==> src/rtl/uart_cmd_if.sv <==
// uart_cmd_if
// Turns a register read/write command into a byte stream for a UART
// transmitter and collects the read response from a UART receiver.
// Writes send {rw, addr} followed by NBYTES payload bytes, MSB byte first.
// Reads send the header only, then gather NBYTES received bytes. A gap
// longer than TIMEOUT_CYCLES between bytes ends the read with an error.
//
// Ports
//   clk, rst          clock, asynchronous active-high reset
//   cmd_valid/ready   command handshake; ready only while idle
//   cmd_rw            1 = write, 0 = read
//   cmd_addr          register address
//   cmd_wdata         write payload
//   tx_data, tx_en    byte to transmitter, one-cycle send strobe
//   tx_done           transmitter byte complete (level or pulse)
//   rx_data, rx_done  received byte, byte valid (level or pulse)
//   rsp_valid         one-cycle transaction-complete pulse
//   rsp_data          read data; zero for writes and timeouts
//   rsp_err           timeout flag, qualified by rsp_valid
//   rx_drop           one-cycle pulse when an unsolicited byte is discarded
//   busy              high whenever not idle
module uart_cmd_if #(
  parameter int DATA_WIDTH     = 8,
  parameter int ADDR_WIDTH     = 7,
  parameter int NBYTES         = 2,
  parameter int TIMEOUT_CYCLES = 1_000_000
) (
  input  logic                         clk,
  input  logic                         rst,
  input  logic                         cmd_valid,
  output logic                         cmd_ready,
  input  logic                         cmd_rw,
  input  logic [ADDR_WIDTH-1:0]        cmd_addr,
  input  logic [NBYTES*DATA_WIDTH-1:0] cmd_wdata,
  output logic [DATA_WIDTH-1:0]        tx_data,
  output logic                         tx_en,
  input  logic                         tx_done,
  input  logic [DATA_WIDTH-1:0]        rx_data,
  input  logic                         rx_done,
  output logic                         rsp_valid,
  output logic [NBYTES*DATA_WIDTH-1:0] rsp_data,
  output logic                         rsp_err,
  output logic                         rx_drop,
  output logic                         busy
);

  localparam int PW      = NBYTES * DATA_WIDTH;
  localparam int IDX_W   = 3;
  localparam int TIMER_W = (TIMEOUT_CYCLES < 2) ? 1 : $clog2(TIMEOUT_CYCLES + 1);
  localparam logic [TIMER_W-1:0] TIMER_LOAD = TIMER_W'(TIMEOUT_CYCLES);
  localparam logic [IDX_W-1:0]   WR_LAST    = IDX_W'(NBYTES);
  localparam logic [IDX_W-1:0]   RX_LAST    = IDX_W'(NBYTES - 1);

  typedef enum logic [3:0] {
    IDLE    = 4'b0001,
    SEND    = 4'b0010,
    WAIT_TX = 4'b0100,
    WAIT_RX = 4'b1000
  } state_t;

  state_t               state_reg, state_next;
  logic                 rw_reg, rw_next;
  logic [PW-1:0]        wdata_reg, wdata_next;
  logic [IDX_W-1:0]     byte_idx_reg, byte_idx_next;
  logic [IDX_W-1:0]     rx_cnt_reg, rx_cnt_next;
  logic [TIMER_W-1:0]   timer_reg, timer_next;
  logic [DATA_WIDTH-1:0] tx_data_reg, tx_data_next;
  logic                 tx_en_reg, tx_en_next;
  logic                 rsp_valid_reg, rsp_valid_next;
  logic [PW-1:0]        rsp_data_reg, rsp_data_next;
  logic                 rsp_err_reg, rsp_err_next;
  logic                 rx_drop_reg, rx_drop_next;
  logic                 cmd_ready_reg, cmd_ready_next;
  logic                 busy_reg, busy_next;
  logic                 tx_done_d_reg, rx_done_d_reg;

  logic                 tx_edge, rx_edge;
  logic [DATA_WIDTH-1:0] payload_byte;
  logic [DATA_WIDTH-1:0] wbyte [NBYTES];

  assign tx_edge = tx_done & ~tx_done_d_reg;
  assign rx_edge = rx_done & ~rx_done_d_reg;

  // wbyte[0] is the most significant payload byte, i.e. the first one sent.
  for (genvar gi = 0; gi < NBYTES; gi++) begin : g_wbyte
    assign wbyte[gi] = wdata_reg[(NBYTES-1-gi)*DATA_WIDTH +: DATA_WIDTH];
  end

  // Byte that follows the one indexed by byte_idx_reg (index 0 is the header).
  always_comb begin
    payload_byte = '0;
    for (int i = 0; i < NBYTES; i++) begin
      if (byte_idx_reg == IDX_W'(i)) payload_byte = wbyte[i];
    end
  end

  always_comb begin
    state_next     = state_reg;
    rw_next        = rw_reg;
    wdata_next     = wdata_reg;
    byte_idx_next  = byte_idx_reg;
    rx_cnt_next    = rx_cnt_reg;
    timer_next     = timer_reg;
    tx_data_next   = tx_data_reg;
    rsp_data_next  = rsp_data_reg;
    rsp_err_next   = rsp_err_reg;
    rsp_valid_next = 1'b0;
    rx_drop_next   = 1'b0;

    case (state_reg)
      IDLE: begin
        if (cmd_valid && cmd_ready_reg) begin
          rw_next       = cmd_rw;
          wdata_next    = cmd_wdata;
          byte_idx_next = '0;
          tx_data_next  = DATA_WIDTH'({cmd_rw, cmd_addr});
          if (!cmd_rw) rsp_data_next = '0;
          state_next    = SEND;
        end
      end

      SEND: state_next = WAIT_TX;

      WAIT_TX: begin
        if (tx_edge) begin
          if (byte_idx_reg < (rw_reg ? WR_LAST : IDX_W'(0))) begin
            byte_idx_next = byte_idx_reg + IDX_W'(1);
            tx_data_next  = payload_byte;
            state_next    = SEND;
          end else if (rw_reg) begin
            rsp_valid_next = 1'b1;
            rsp_err_next   = 1'b0;
            rsp_data_next  = '0;
            state_next     = IDLE;
          end else begin
            timer_next  = TIMER_LOAD;
            rx_cnt_next = '0;
            state_next  = WAIT_RX;
          end
        end
      end

      WAIT_RX: begin
        // A received byte takes priority over a timer expiring in the same cycle.
        if (rx_edge) begin
          rsp_data_next = (rsp_data_reg << DATA_WIDTH) | PW'(rx_data);
          rx_cnt_next   = rx_cnt_reg + IDX_W'(1);
          timer_next    = TIMER_LOAD;
          if (rx_cnt_reg == RX_LAST) begin
            rsp_valid_next = 1'b1;
            rsp_err_next   = 1'b0;
            state_next     = IDLE;
          end
        end else if (TIMEOUT_CYCLES != 0) begin
          timer_next = timer_reg - TIMER_W'(1);
          if (timer_reg == TIMER_W'(1)) begin
            rsp_valid_next = 1'b1;
            rsp_err_next   = 1'b1;
            rsp_data_next  = '0;
            state_next     = IDLE;
          end
        end
      end

      default: state_next = IDLE;
    endcase

    // Bytes are only solicited while waiting for a read response.
    if (rx_edge && (state_reg != WAIT_RX)) rx_drop_next = 1'b1;

    tx_en_next     = (state_next == SEND);
    cmd_ready_next = (state_next == IDLE);
    busy_next      = (state_next != IDLE);
  end

  always_ff @(posedge clk or posedge rst) begin
    if (rst) begin
      state_reg     <= IDLE;
      rw_reg        <= 1'b0;
      wdata_reg     <= '0;
      byte_idx_reg  <= '0;
      rx_cnt_reg    <= '0;
      timer_reg     <= '0;
      tx_data_reg   <= '0;
      tx_en_reg     <= 1'b0;
      rsp_valid_reg <= 1'b0;
      rsp_data_reg  <= '0;
      rsp_err_reg   <= 1'b0;
      rx_drop_reg   <= 1'b0;
      cmd_ready_reg <= 1'b1;
      busy_reg      <= 1'b0;
      tx_done_d_reg <= 1'b0;
      rx_done_d_reg <= 1'b0;
    end else begin
      state_reg     <= state_next;
      rw_reg        <= rw_next;
      wdata_reg     <= wdata_next;
      byte_idx_reg  <= byte_idx_next;
      rx_cnt_reg    <= rx_cnt_next;
      timer_reg     <= timer_next;
      tx_data_reg   <= tx_data_next;
      tx_en_reg     <= tx_en_next;
      rsp_valid_reg <= rsp_valid_next;
      rsp_data_reg  <= rsp_data_next;
      rsp_err_reg   <= rsp_err_next;
      rx_drop_reg   <= rx_drop_next;
      cmd_ready_reg <= cmd_ready_next;
      busy_reg      <= busy_next;
      tx_done_d_reg <= tx_done;
      rx_done_d_reg <= rx_done;
    end
  end

  assign cmd_ready = cmd_ready_reg;
  assign busy      = busy_reg;
  assign tx_data   = tx_data_reg;
  assign tx_en     = tx_en_reg;
  assign rsp_valid = rsp_valid_reg;
  assign rsp_data  = rsp_data_reg;
  assign rsp_err   = rsp_err_reg;
  assign rx_drop   = rx_drop_reg;

endmodule

==> config.mk <==
export PLATFORM = asap7
export DESIGN_NAME = uart_cmd_if
export DESIGN_NICKNAME = d
export VERILOG_FILES = /design/src/rtl/uart_cmd_if.sv
export SDC_FILE = /design/constraint.sdc
export NUM_CORES = 1
export LEC_CHECK = 0
export BUFFER_PORTS_ARGS = -buffer_cell BUFx2_ASAP7_75t_R
export CORE_MARGIN = 0.5
export CORE_UTILIZATION = 58
export CORNER = BC
export DETAILED_ROUTE_END_ITERATION = 7
export PLACE_DENSITY = 0.82
export SYNTH_ARGS = -nofsm -noshare
export SYNTH_HDL_FRONTEND = slang
export SYNTH_SLANG_ARGS = --single-unit
==> constraint.sdc <==
# times in ps, capacitances in fF
create_clock -name clk -period 300 [get_ports clk]
set_input_delay 60 -clock clk [delete_from_list [all_inputs] [get_ports clk]]
set_output_delay 60 -clock clk [all_outputs]
set_load 5 [all_outputs]
==> results.toml, run 1 <==
[placed_design]
place_congestion = 0.565
dp_hpwl_um = 749
placed_cells = 589
port_buffers = 66

[detailed_routing]
drt-total-wl_um = 1010
wire_per_inst_um = 1.66
antenna_left = 0
vias = 4012
drc = 0
viasPerCell = 6.63
drt-initial-drc-count = 124
first_pass_iters = 4

[clocking]
clk_path_buf_depth = 2
cts_setup_buffers = 0
htreeDepth = 3
clkTransAtPathRegs_ps = 29
ctsResizeCount = 0
hold_buffers = 0
clock_sinks = 77
cts_root_buffer = "BUFx2"
cts_inserted_buffers = 9
clk_latency_ps = 48
cts_tree = "done"

[worst_setup_path]
cpPeakStageDelay_ps = 62
crit_slowest_cell = "DFFASRHQNx1"
cp_data_required_time_ps = 336
cp.arrival_ps = 290
path_max_fanout = 14
critPathCaptureType = "register"
worstPathCellList = "INVx1 -> AND3x1 -> OA21x2 -> AND5x2 -> AO22x2"
worstSetupPathType = "reg2reg"
cp-start-kind = "register"

[job]
drv_cap = 0

[timing]
worst-slew-pin-transition_ps = 110
fin_crit_ps = 254
hold_slack_ps = 9.43
hold_viol_final = 0
fin_skew_ps = 4.76
min_period_over_period = 0.847
finalSetupViolations = 0
tns_ps = 0
fmax_ghz = 3.93
slew_headroom = 0.656
finalMaxSlewViolations = 0
rsz0062_at_grt = "no"

[floorplanning]
core_area_um2 = 99.8
die-area_um2 = 122
die_h_um = 11.1
rows = 37
initial_core_util = 0.588
die_w_um = 11.1
ios = 67

[logic_synthesis]
synthCells = 385
yosysUniqueCellTypes = 39
yosys_warnings = 1
synth_top_flop_cell = "DFFASRHQNx1"
async_reset_ff_frac = 1.00
netlist_area_um2 = 58.7
yosysSeqAreaShare = 0.497
ys_ff_latch = 77
avgSynthCellArea_um2 = 0.152

[power]
ir_drop_uv = 6840
power_per_cell_area_mw_per_mm2 = 21800
p_leak_uw = 0.0310

[finish]
fin_cells = 605
syn_to_final_growth_pct = 17.5
final_cell_mix = "DFFASRHQNx1 (77), TIEHIx1 (77), BUFx2 (77), INVx1 (55), AO21x1 (28)"
antenna_cells = 0
nNetsFinal = 563
drive_gt1_frac = 0.290
largest_register_ffs = 20
fillers = 532

[global_routing]
track_usage = 0.105
overflow = 0
grt_pass1_vias = 3803
grt_pass1_wl_um = 1680
grt_max_degree = 32

[min_path]
hp-class = "in2reg"

[outcome]
status = "complete, no violations"
## through the flow
step / setup WS, ps / total power (µW) / utilization / cell area, µm²
finish: 45.9 / 1500 / 0.691 / 69.0
floorplan: 37.6 / 1200 / - / 62.0
global route: 39.2 / 1550 / 0.691 / 69.0
detailed placement: 52.9 / 1260 / 0.675 / 67.4
CTS: 48.2 / 1500 / 0.691 / 69.0
global placement: 56.6 / 1250 / 0.675 / 67.4
## metal layers
layer	wire [µm]	global-route usage	vias up	part of all wire
M1	-	-	1515	-
M6	0	0	0	0
M7	0	0	-	0
M3	519	0.216	258	0.52
M4	96	0.0323	40	0.096
M2	367	0.240	2199	0.37
M5	21	0.0283	0	0.021
## cell usage after synthesis, drive strengths merged, types with 3 or more instances
master / count / area [µm²]
OR4: 4 / 0.423
AND5: 3 / 0.875
AND4: 10 / 1.04
NAND2: 16 / 1.52
NOR2: 25 / 2.19
OR2: 9 / 0.787
OAI21: 16 / 1.87
AND2: 16 / 1.40
AO21: 29 / 2.55
INV: 59 / 2.64
DFFASRHQN: 77 / 29.2
AND3: 20 / 1.87
OA21: 20 / 2.04
OR3: 11 / 0.962
AO221: 11 / 1.60
XNOR2: 3 / 0.481
AOI21: 10 / 1.17
BUF: 18 / 2.16
OAI22: 17 / 2.48
## worst max-delay path: cells and delay by family (launching register included)
kind            cells  cell delay (ps)
simple gates        2               88
flops               1               62
compound gates      2               56
buf+inv             1               34
## worst paths after layout
path                               from       endpoint  slack [ps]  cells after the start
hold reg to reg            rsp_data[11]   rsp_data[11]          39                      1
min in group asynchronous           rst       wbyte[2]          26                      2
hold / removal                  rx_done  rx_done_d_reg           9                      1
max in group asynchronous           rst  tx_done_d_reg         200                      3
setup reg to reg           state_reg[3]  timer_reg[10]          46                      5
setup / recovery           state_reg[3]  timer_reg[10]          46                      5
## final cells by class
type                    count  area, µm²  area share
multi-input cells         230       24.7       0.358
repair buffers             72       5.34      0.0774
clock inverters             2      0.160     0.00233
tie cells                  77       3.37      0.0488
inverters                  59       2.65      0.0385
clock buffers              14       1.44      0.0209
flip-flops and latches     77       29.2       0.423
well taps                  74       2.16      0.0313
## logic make-up (layout without fill, tap and decap cells)
group | Yosys count | in the layout | synth area share
AND/OR/NAND/NOR | 114 | 114 | 0.188
AO/OA/AOI/OAI | 112 | 112 | 0.221
flip-flops | 77 | 77 | 0.497
buffers and inverters | 77 | 147 | 0.0817
XOR/XNOR | 4 | 4 | 0.0109
other | 1 | 77 | 0.000745
## where the power goes
group          leakage, µW  internal (µW)  switching, µW  total [µW]
sequential         0.00866            519            122         641
clock              0.00120            112            133         246
combinational       0.0212            280            333         614
Note: power is estimated with default switching activity, not from simulation.
==> inputs of run 2 (changes only) <==
clock period = 250 ps   (was 300 ps; I/O delays follow)
==> results.toml, run 2 (synthesis results as in run 1) <==
[min_path]
hp-class = "in2reg"

[detailed_routing]
viasPerCell = 6.51
drc = 0
wire_per_inst_um = 1.62
drt-total-wl_um = 999
first_pass_iters = 4
vias = 4005
drt-initial-drc-count = 146
antenna_left = 0

[job]
drv_cap = 0

[worst_setup_path]
worstPathCellList = "BUFx3 -> AND4x1 -> AND3x1 -> OA21x2 -> AND5x2 -> AO22x2"
cp-start-kind = "register"
crit_slowest_cell = "DFFASRHQNx1"
critPathCaptureType = "register"
worstSetupPathType = "reg2reg"
path_max_fanout = 10
cpPeakStageDelay_ps = 45
cp_data_required_time_ps = 284
cp.arrival_ps = 260

[timing]
hold_viol_final = 0
finalSetupViolations = 0
rsz0062_at_grt = "no"
min_period_over_period = 0.904
fmax_ghz = 4.43
finalMaxSlewViolations = 0
fin_crit_ps = 226
hold_slack_ps = 10.8
slew_headroom = 0.756
setup_ws_ps = 24.1
tns_ps = 0
worst-slew-pin-transition_ps = 78.0
fin_skew_ps = 3.97

[finish]
nNetsFinal = 573
drive_gt1_frac = 0.303
antenna_cells = 0
fillers = 527
multi_input_area_um2 = 24.7
fin_util = 0.701
syn_to_final_growth_pct = 19.1
final_cell_mix = "BUFx2 (78), DFFASRHQNx1 (77), TIEHIx1 (77), INVx1 (55), AO21x1 (28)"
seqCellArea_um2 = 29.2
final_common_cell = "BUFx2"
finalInstanceArea_um2 = 69.9
largest_register_ffs = 20

[global_routing]
overflow = 0
grt_max_degree = 32
grt_pass1_wl_um = 1700
track_usage = 0.106
grt_pass1_vias = 3934

[floorplanning]
core_area_um2 = 99.8
ios = 67
die_h_um = 11.1
die-area_um2 = 122
rows = 37
die_w_um = 11.1
initial_core_util = 0.588

[clocking]
cts_setup_buffers = 0
cts_inserted_buffers = 9
cts_tree = "done"
clk_path_buf_depth = 2
clk_latency_ps = 47
clock_sinks = 77
cts_root_buffer = "BUFx2"
clkTransAtPathRegs_ps = 27
htreeDepth = 3

[power]
ir_drop_uv = 8910
p_leak_uw = 0.0322
power_per_cell_area_mw_per_mm2 = 26000

[outcome]
status = "complete, no violations"

[placed_design]
port_buffers = 66
post-place-ws_ps = 29.0
dp_hpwl_um = 757
place_congestion = 0.561
placed_area_um2 = 68.1
==> run 2: cell types whose count changed in the layout (fill, tap and decap cells not counted), sizes merged <==
cell / delta
BUF: +10
==> run 2: power by group <==
group	switching, µW	internal, µW
Sequential	137	623
Clock	158	138
Combinational	411	349
Total	707	1110
==> run 2: path summary, 6_finish.rpt <==
path / start / end / slack [ps] / cells past startpoint
max: cmd_ready / timer_reg[10] / 24 / 6
min: rx_data[4] / rsp_data[4] / 11 / 3
max reg2reg: cmd_ready / timer_reg[10] / 24 / 6
min reg2reg: rsp_data[11] / rsp_data[11] / 39 / 1
max in group asynchronous: rst / timer_reg[6] / 162 / 3
min in group asynchronous: rst / wbyte[5] / 14 / 2
==> run 2: worst max-delay path: cells and delay by family (launching register included) <==
kind                   cells  cell delay (ps)
buffers and inverters      1               22
AOI/OAI and AO/OA          2               51
DFF                        1               45
and+or+nand+nor            3               94
==> run 2: metal layers <==
layer  GRT usage  vias to the layer above  wire, µm  part of all wire
M1             -                     1535         -                 -
M2         0.240                     2184       361              0.36
M3         0.217                      238       521              0.52
M4        0.0247                       48        83             0.083
M5        0.0409                        0        34             0.034
M6             0                        0         0                 0
M7             0                        -         0                 0
==> run 2: area by class of cell <==
| class | count | share of cell area |
|---|---|---|
| Clock buffer | 14 | 0.0213 |
| Clock inverter | 2 | 0.00229 |
| Timing Repair Buffer | 82 | 0.0893 |
| Tie cell | 77 | 0.0482 |
| Inverter | 59 | 0.0380 |
| Sequential cell | 77 | 0.418 |
| Tap cell | 74 | 0.0309 |
| Multi-Input combinational cell | 230 | 0.353 |
==> run 2: timing repair <==
action	4_1_cts	5_1_grt
hold buffers	1	1
hold endpoints to repair	1	1
gates resized for setup	0	0
==> run 2: metrics by stage <==
stage	instances	total power, µW
floorplan	461	1440
global placement	597	1520
detailed placement	597	1530
CTS	614	1820
global route	615	1880
finish	615	1820
==> inputs of run 3 (changes only) <==
ABC_AREA = 1   (was not set)
HOLD_SLACK_MARGIN = 15.0   (was not set)
==> results.toml, run 3 <==
[timing]
min_period_over_period = 0.919
finalMaxSlewViolations = 0
worst-slew-pin-transition_ps = 113
slew_headroom = 0.648
rsz0062_at_grt = "no"
tns_ps = 0
setup_ws_ps = 20.3
fin_skew_ps = 4.18
finalSetupViolations = 0
fmax_ghz = 4.35
hold_viol_final = 0
fin_crit_ps = 230

[global_routing]
top_usage_layer = "M2"
grt_pass1_vias = 3862
grt_pass1_wl_um = 1680
use_m4 = 0.0254
grtUsagem2 = 0.264
globalRoutem3Util = 0.196
track_usage = 0.105
overflow = 0
grt_max_degree = 32

[detailed_routing]
drt-initial-drc-count = 52
drt-total-wl_um = 1010
antenna_left = 0
wire_per_inst_um = 1.51
drc = 0
vias = 4087
viasPerCell = 6.11
first_pass_iters = 3

[clocking]
clock_sinks = 77
ctsResizeCount = 0
clk_path_buf_depth = 2
clkTransAtPathRegs_ps = 26
htreeDepth = 3
clk_latency_ps = 47
cts_tree = "done"
cts_root_buffer = "BUFx2"
cts_inserted_buffers = 9
cts_setup_buffers = 0

[power]
p_leak_uw = 0.0349
power_per_cell_area_mw_per_mm2 = 26200
ir_drop_uv = 10900

[worst_setup_path]
cp_data_required_time_ps = 284
cp-start-kind = "register"
worstSetupPathType = "reg2reg"
cp.arrival_ps = 264
r2r_cells = 8
critPathCaptureType = "register"
path_max_fanout = 12

[logic_synthesis]
synth_top_area_share = 0.484
synthCells = 429
synth_largest_area_cell = "DFFASRHQNx1"
synth_top_flop_cell = "DFFASRHQNx1"
yosysSeqAreaShare = 0.484
ys_ff_latch = 77
netlist_area_um2 = 60.3
yosys_warnings = 1
synth_area_leaders = "DFFASRHQNx1 (48%), NAND2x1 (7.5%), INVx1 (5.7%)"
synth_top_cells_by_count = "INVx1 (79), DFFASRHQNx1 (77), NAND2x1 (52), AO21x1 (32)"
avgSynthCellArea_um2 = 0.140
yosysUniqueCellTypes = 29
synth.most_common_cell = "INVx1"
async_reset_ff_frac = 1.00

[job]
drv_cap = 0

[placed_design]
post-place-ws_ps = 25.0
place_congestion = 0.561
dp_hpwl_um = 762
port_buffers = 66

[finish]
fillers = 536
antenna_cells = 0
drive_gt1_frac = 0.245
largest_register_ffs = 20
syn_to_final_growth_pct = 20.4
nNetsFinal = 628
final_cell_mix = "BUFx2 (92), INVx1 (78), DFFASRHQNx1 (77), TIEHIx1 (77), NAND2x1 (52)"
final_common_cell = "BUFx2"

[floorplanning]
initial_core_util = 0.594
ios = 67
die_w_um = 11.2
core_area_um2 = 101
rows = 37
die-area_um2 = 125
die_h_um = 11.2

[min_path]
hold_depth = 3
hp-class = "in2reg"

[outcome]
status = "complete, no violations"
==> run 3: layout make-up <==
cell class / count / area, µm² / area share
clock inverter: 1 / 0.0729 / 0.00100
inverter: 86 / 3.95 / 0.0544
tap: 74 / 2.16 / 0.0297
multi-input combinational: 252 / 25.9 / 0.357
sequential: 77 / 29.2 / 0.402
timing repair buffer: 88 / 6.71 / 0.0924
tie: 77 / 3.37 / 0.0464
clock buffer: 14 / 1.22 / 0.0169
==> run 3: per-stage QoR <==
| stage | hold WS (ps) | cells | utilization | power, µW | area [µm²] |
|---|---|---|---|---|---|
| after floorplan | 36.9 | 505 | - | 1550 | 63.6 |
| after global placement | 37.9 | 640 | 0.693 | 1650 | 70.3 |
| after detailed placement | 38.2 | 640 | 0.693 | 1660 | 70.3 |
| after CTS | 15.3 | 667 | 0.714 | 1910 | 72.4 |
| after global routing | 15.1 | 669 | 0.716 | 1970 | 72.6 |
| final | 17.9 | 669 | 0.716 | 1900 | 72.6 |
==> run 3: final timing paths <==
path	start	slack (ps)	end
max in group asynchronous	rst	164	rsp_data[10]
min	cmd_addr[3]	18	tx_data[3]
min reg2reg	rsp_data[1]	38	rsp_data[1]
max	cmd_ready	20	timer_reg[16]
max reg2reg	cmd_ready	20	timer_reg[16]
min in group asynchronous	rst	23	byte_idx_reg[1]
==> run 3: power by group <==
group / switching (µW) / total, µW / internal [µW]
logic: 555 / 911 / 356
clock network: 148 / 249 / 101
registers: 119 / 743 / 624
total: 822 / 1900 / 1080
==> run 3: worst max-delay path: stages (launching register included) <==
cell and delay (ps):
DFFASRHQNx1 59, NAND2x2 21, NOR2x2 23, AND2x2 26, NOR2x2 28, NAND2x2 22, INVx4 14, AOI21x1 9
NAND2x1 10
==> run 3: layer usage <==
metal / part of all wire / wire [µm] / vias to the layer above
M1: - / - / 1592
M2: 0.39 / 389 / 2204
M3: 0.47 / 478 / 249
M4: 0.11 / 110 / 42
M5: 0.030 / 30 / 0
M6: 0 / 0 / 0
M7: 0 / 0 / -
==> run 3: cell families (layout without fill, tap and decap cells) <==
group / after synthesis / in the layout / synth area share
AO/OA/AOI/OAI: 103 / 103 / 0.190
XOR/XNOR: 7 / 7 / 0.0186
buffers and inverters: 99 / 189 / 0.0849
flip-flops: 77 / 77 / 0.484
other: 1 / 77 / 0.000726
AND/OR/NAND/NOR: 142 / 142 / 0.221
==> run 3: repair_timing <==
| item | in CTS | in global routing |
|---|---|---|
| endpoints found under the setup margin | 0 | 0 |
| hold buffers | 12 | 2 |
| endpoints found under the hold margin | 10 | 2 |
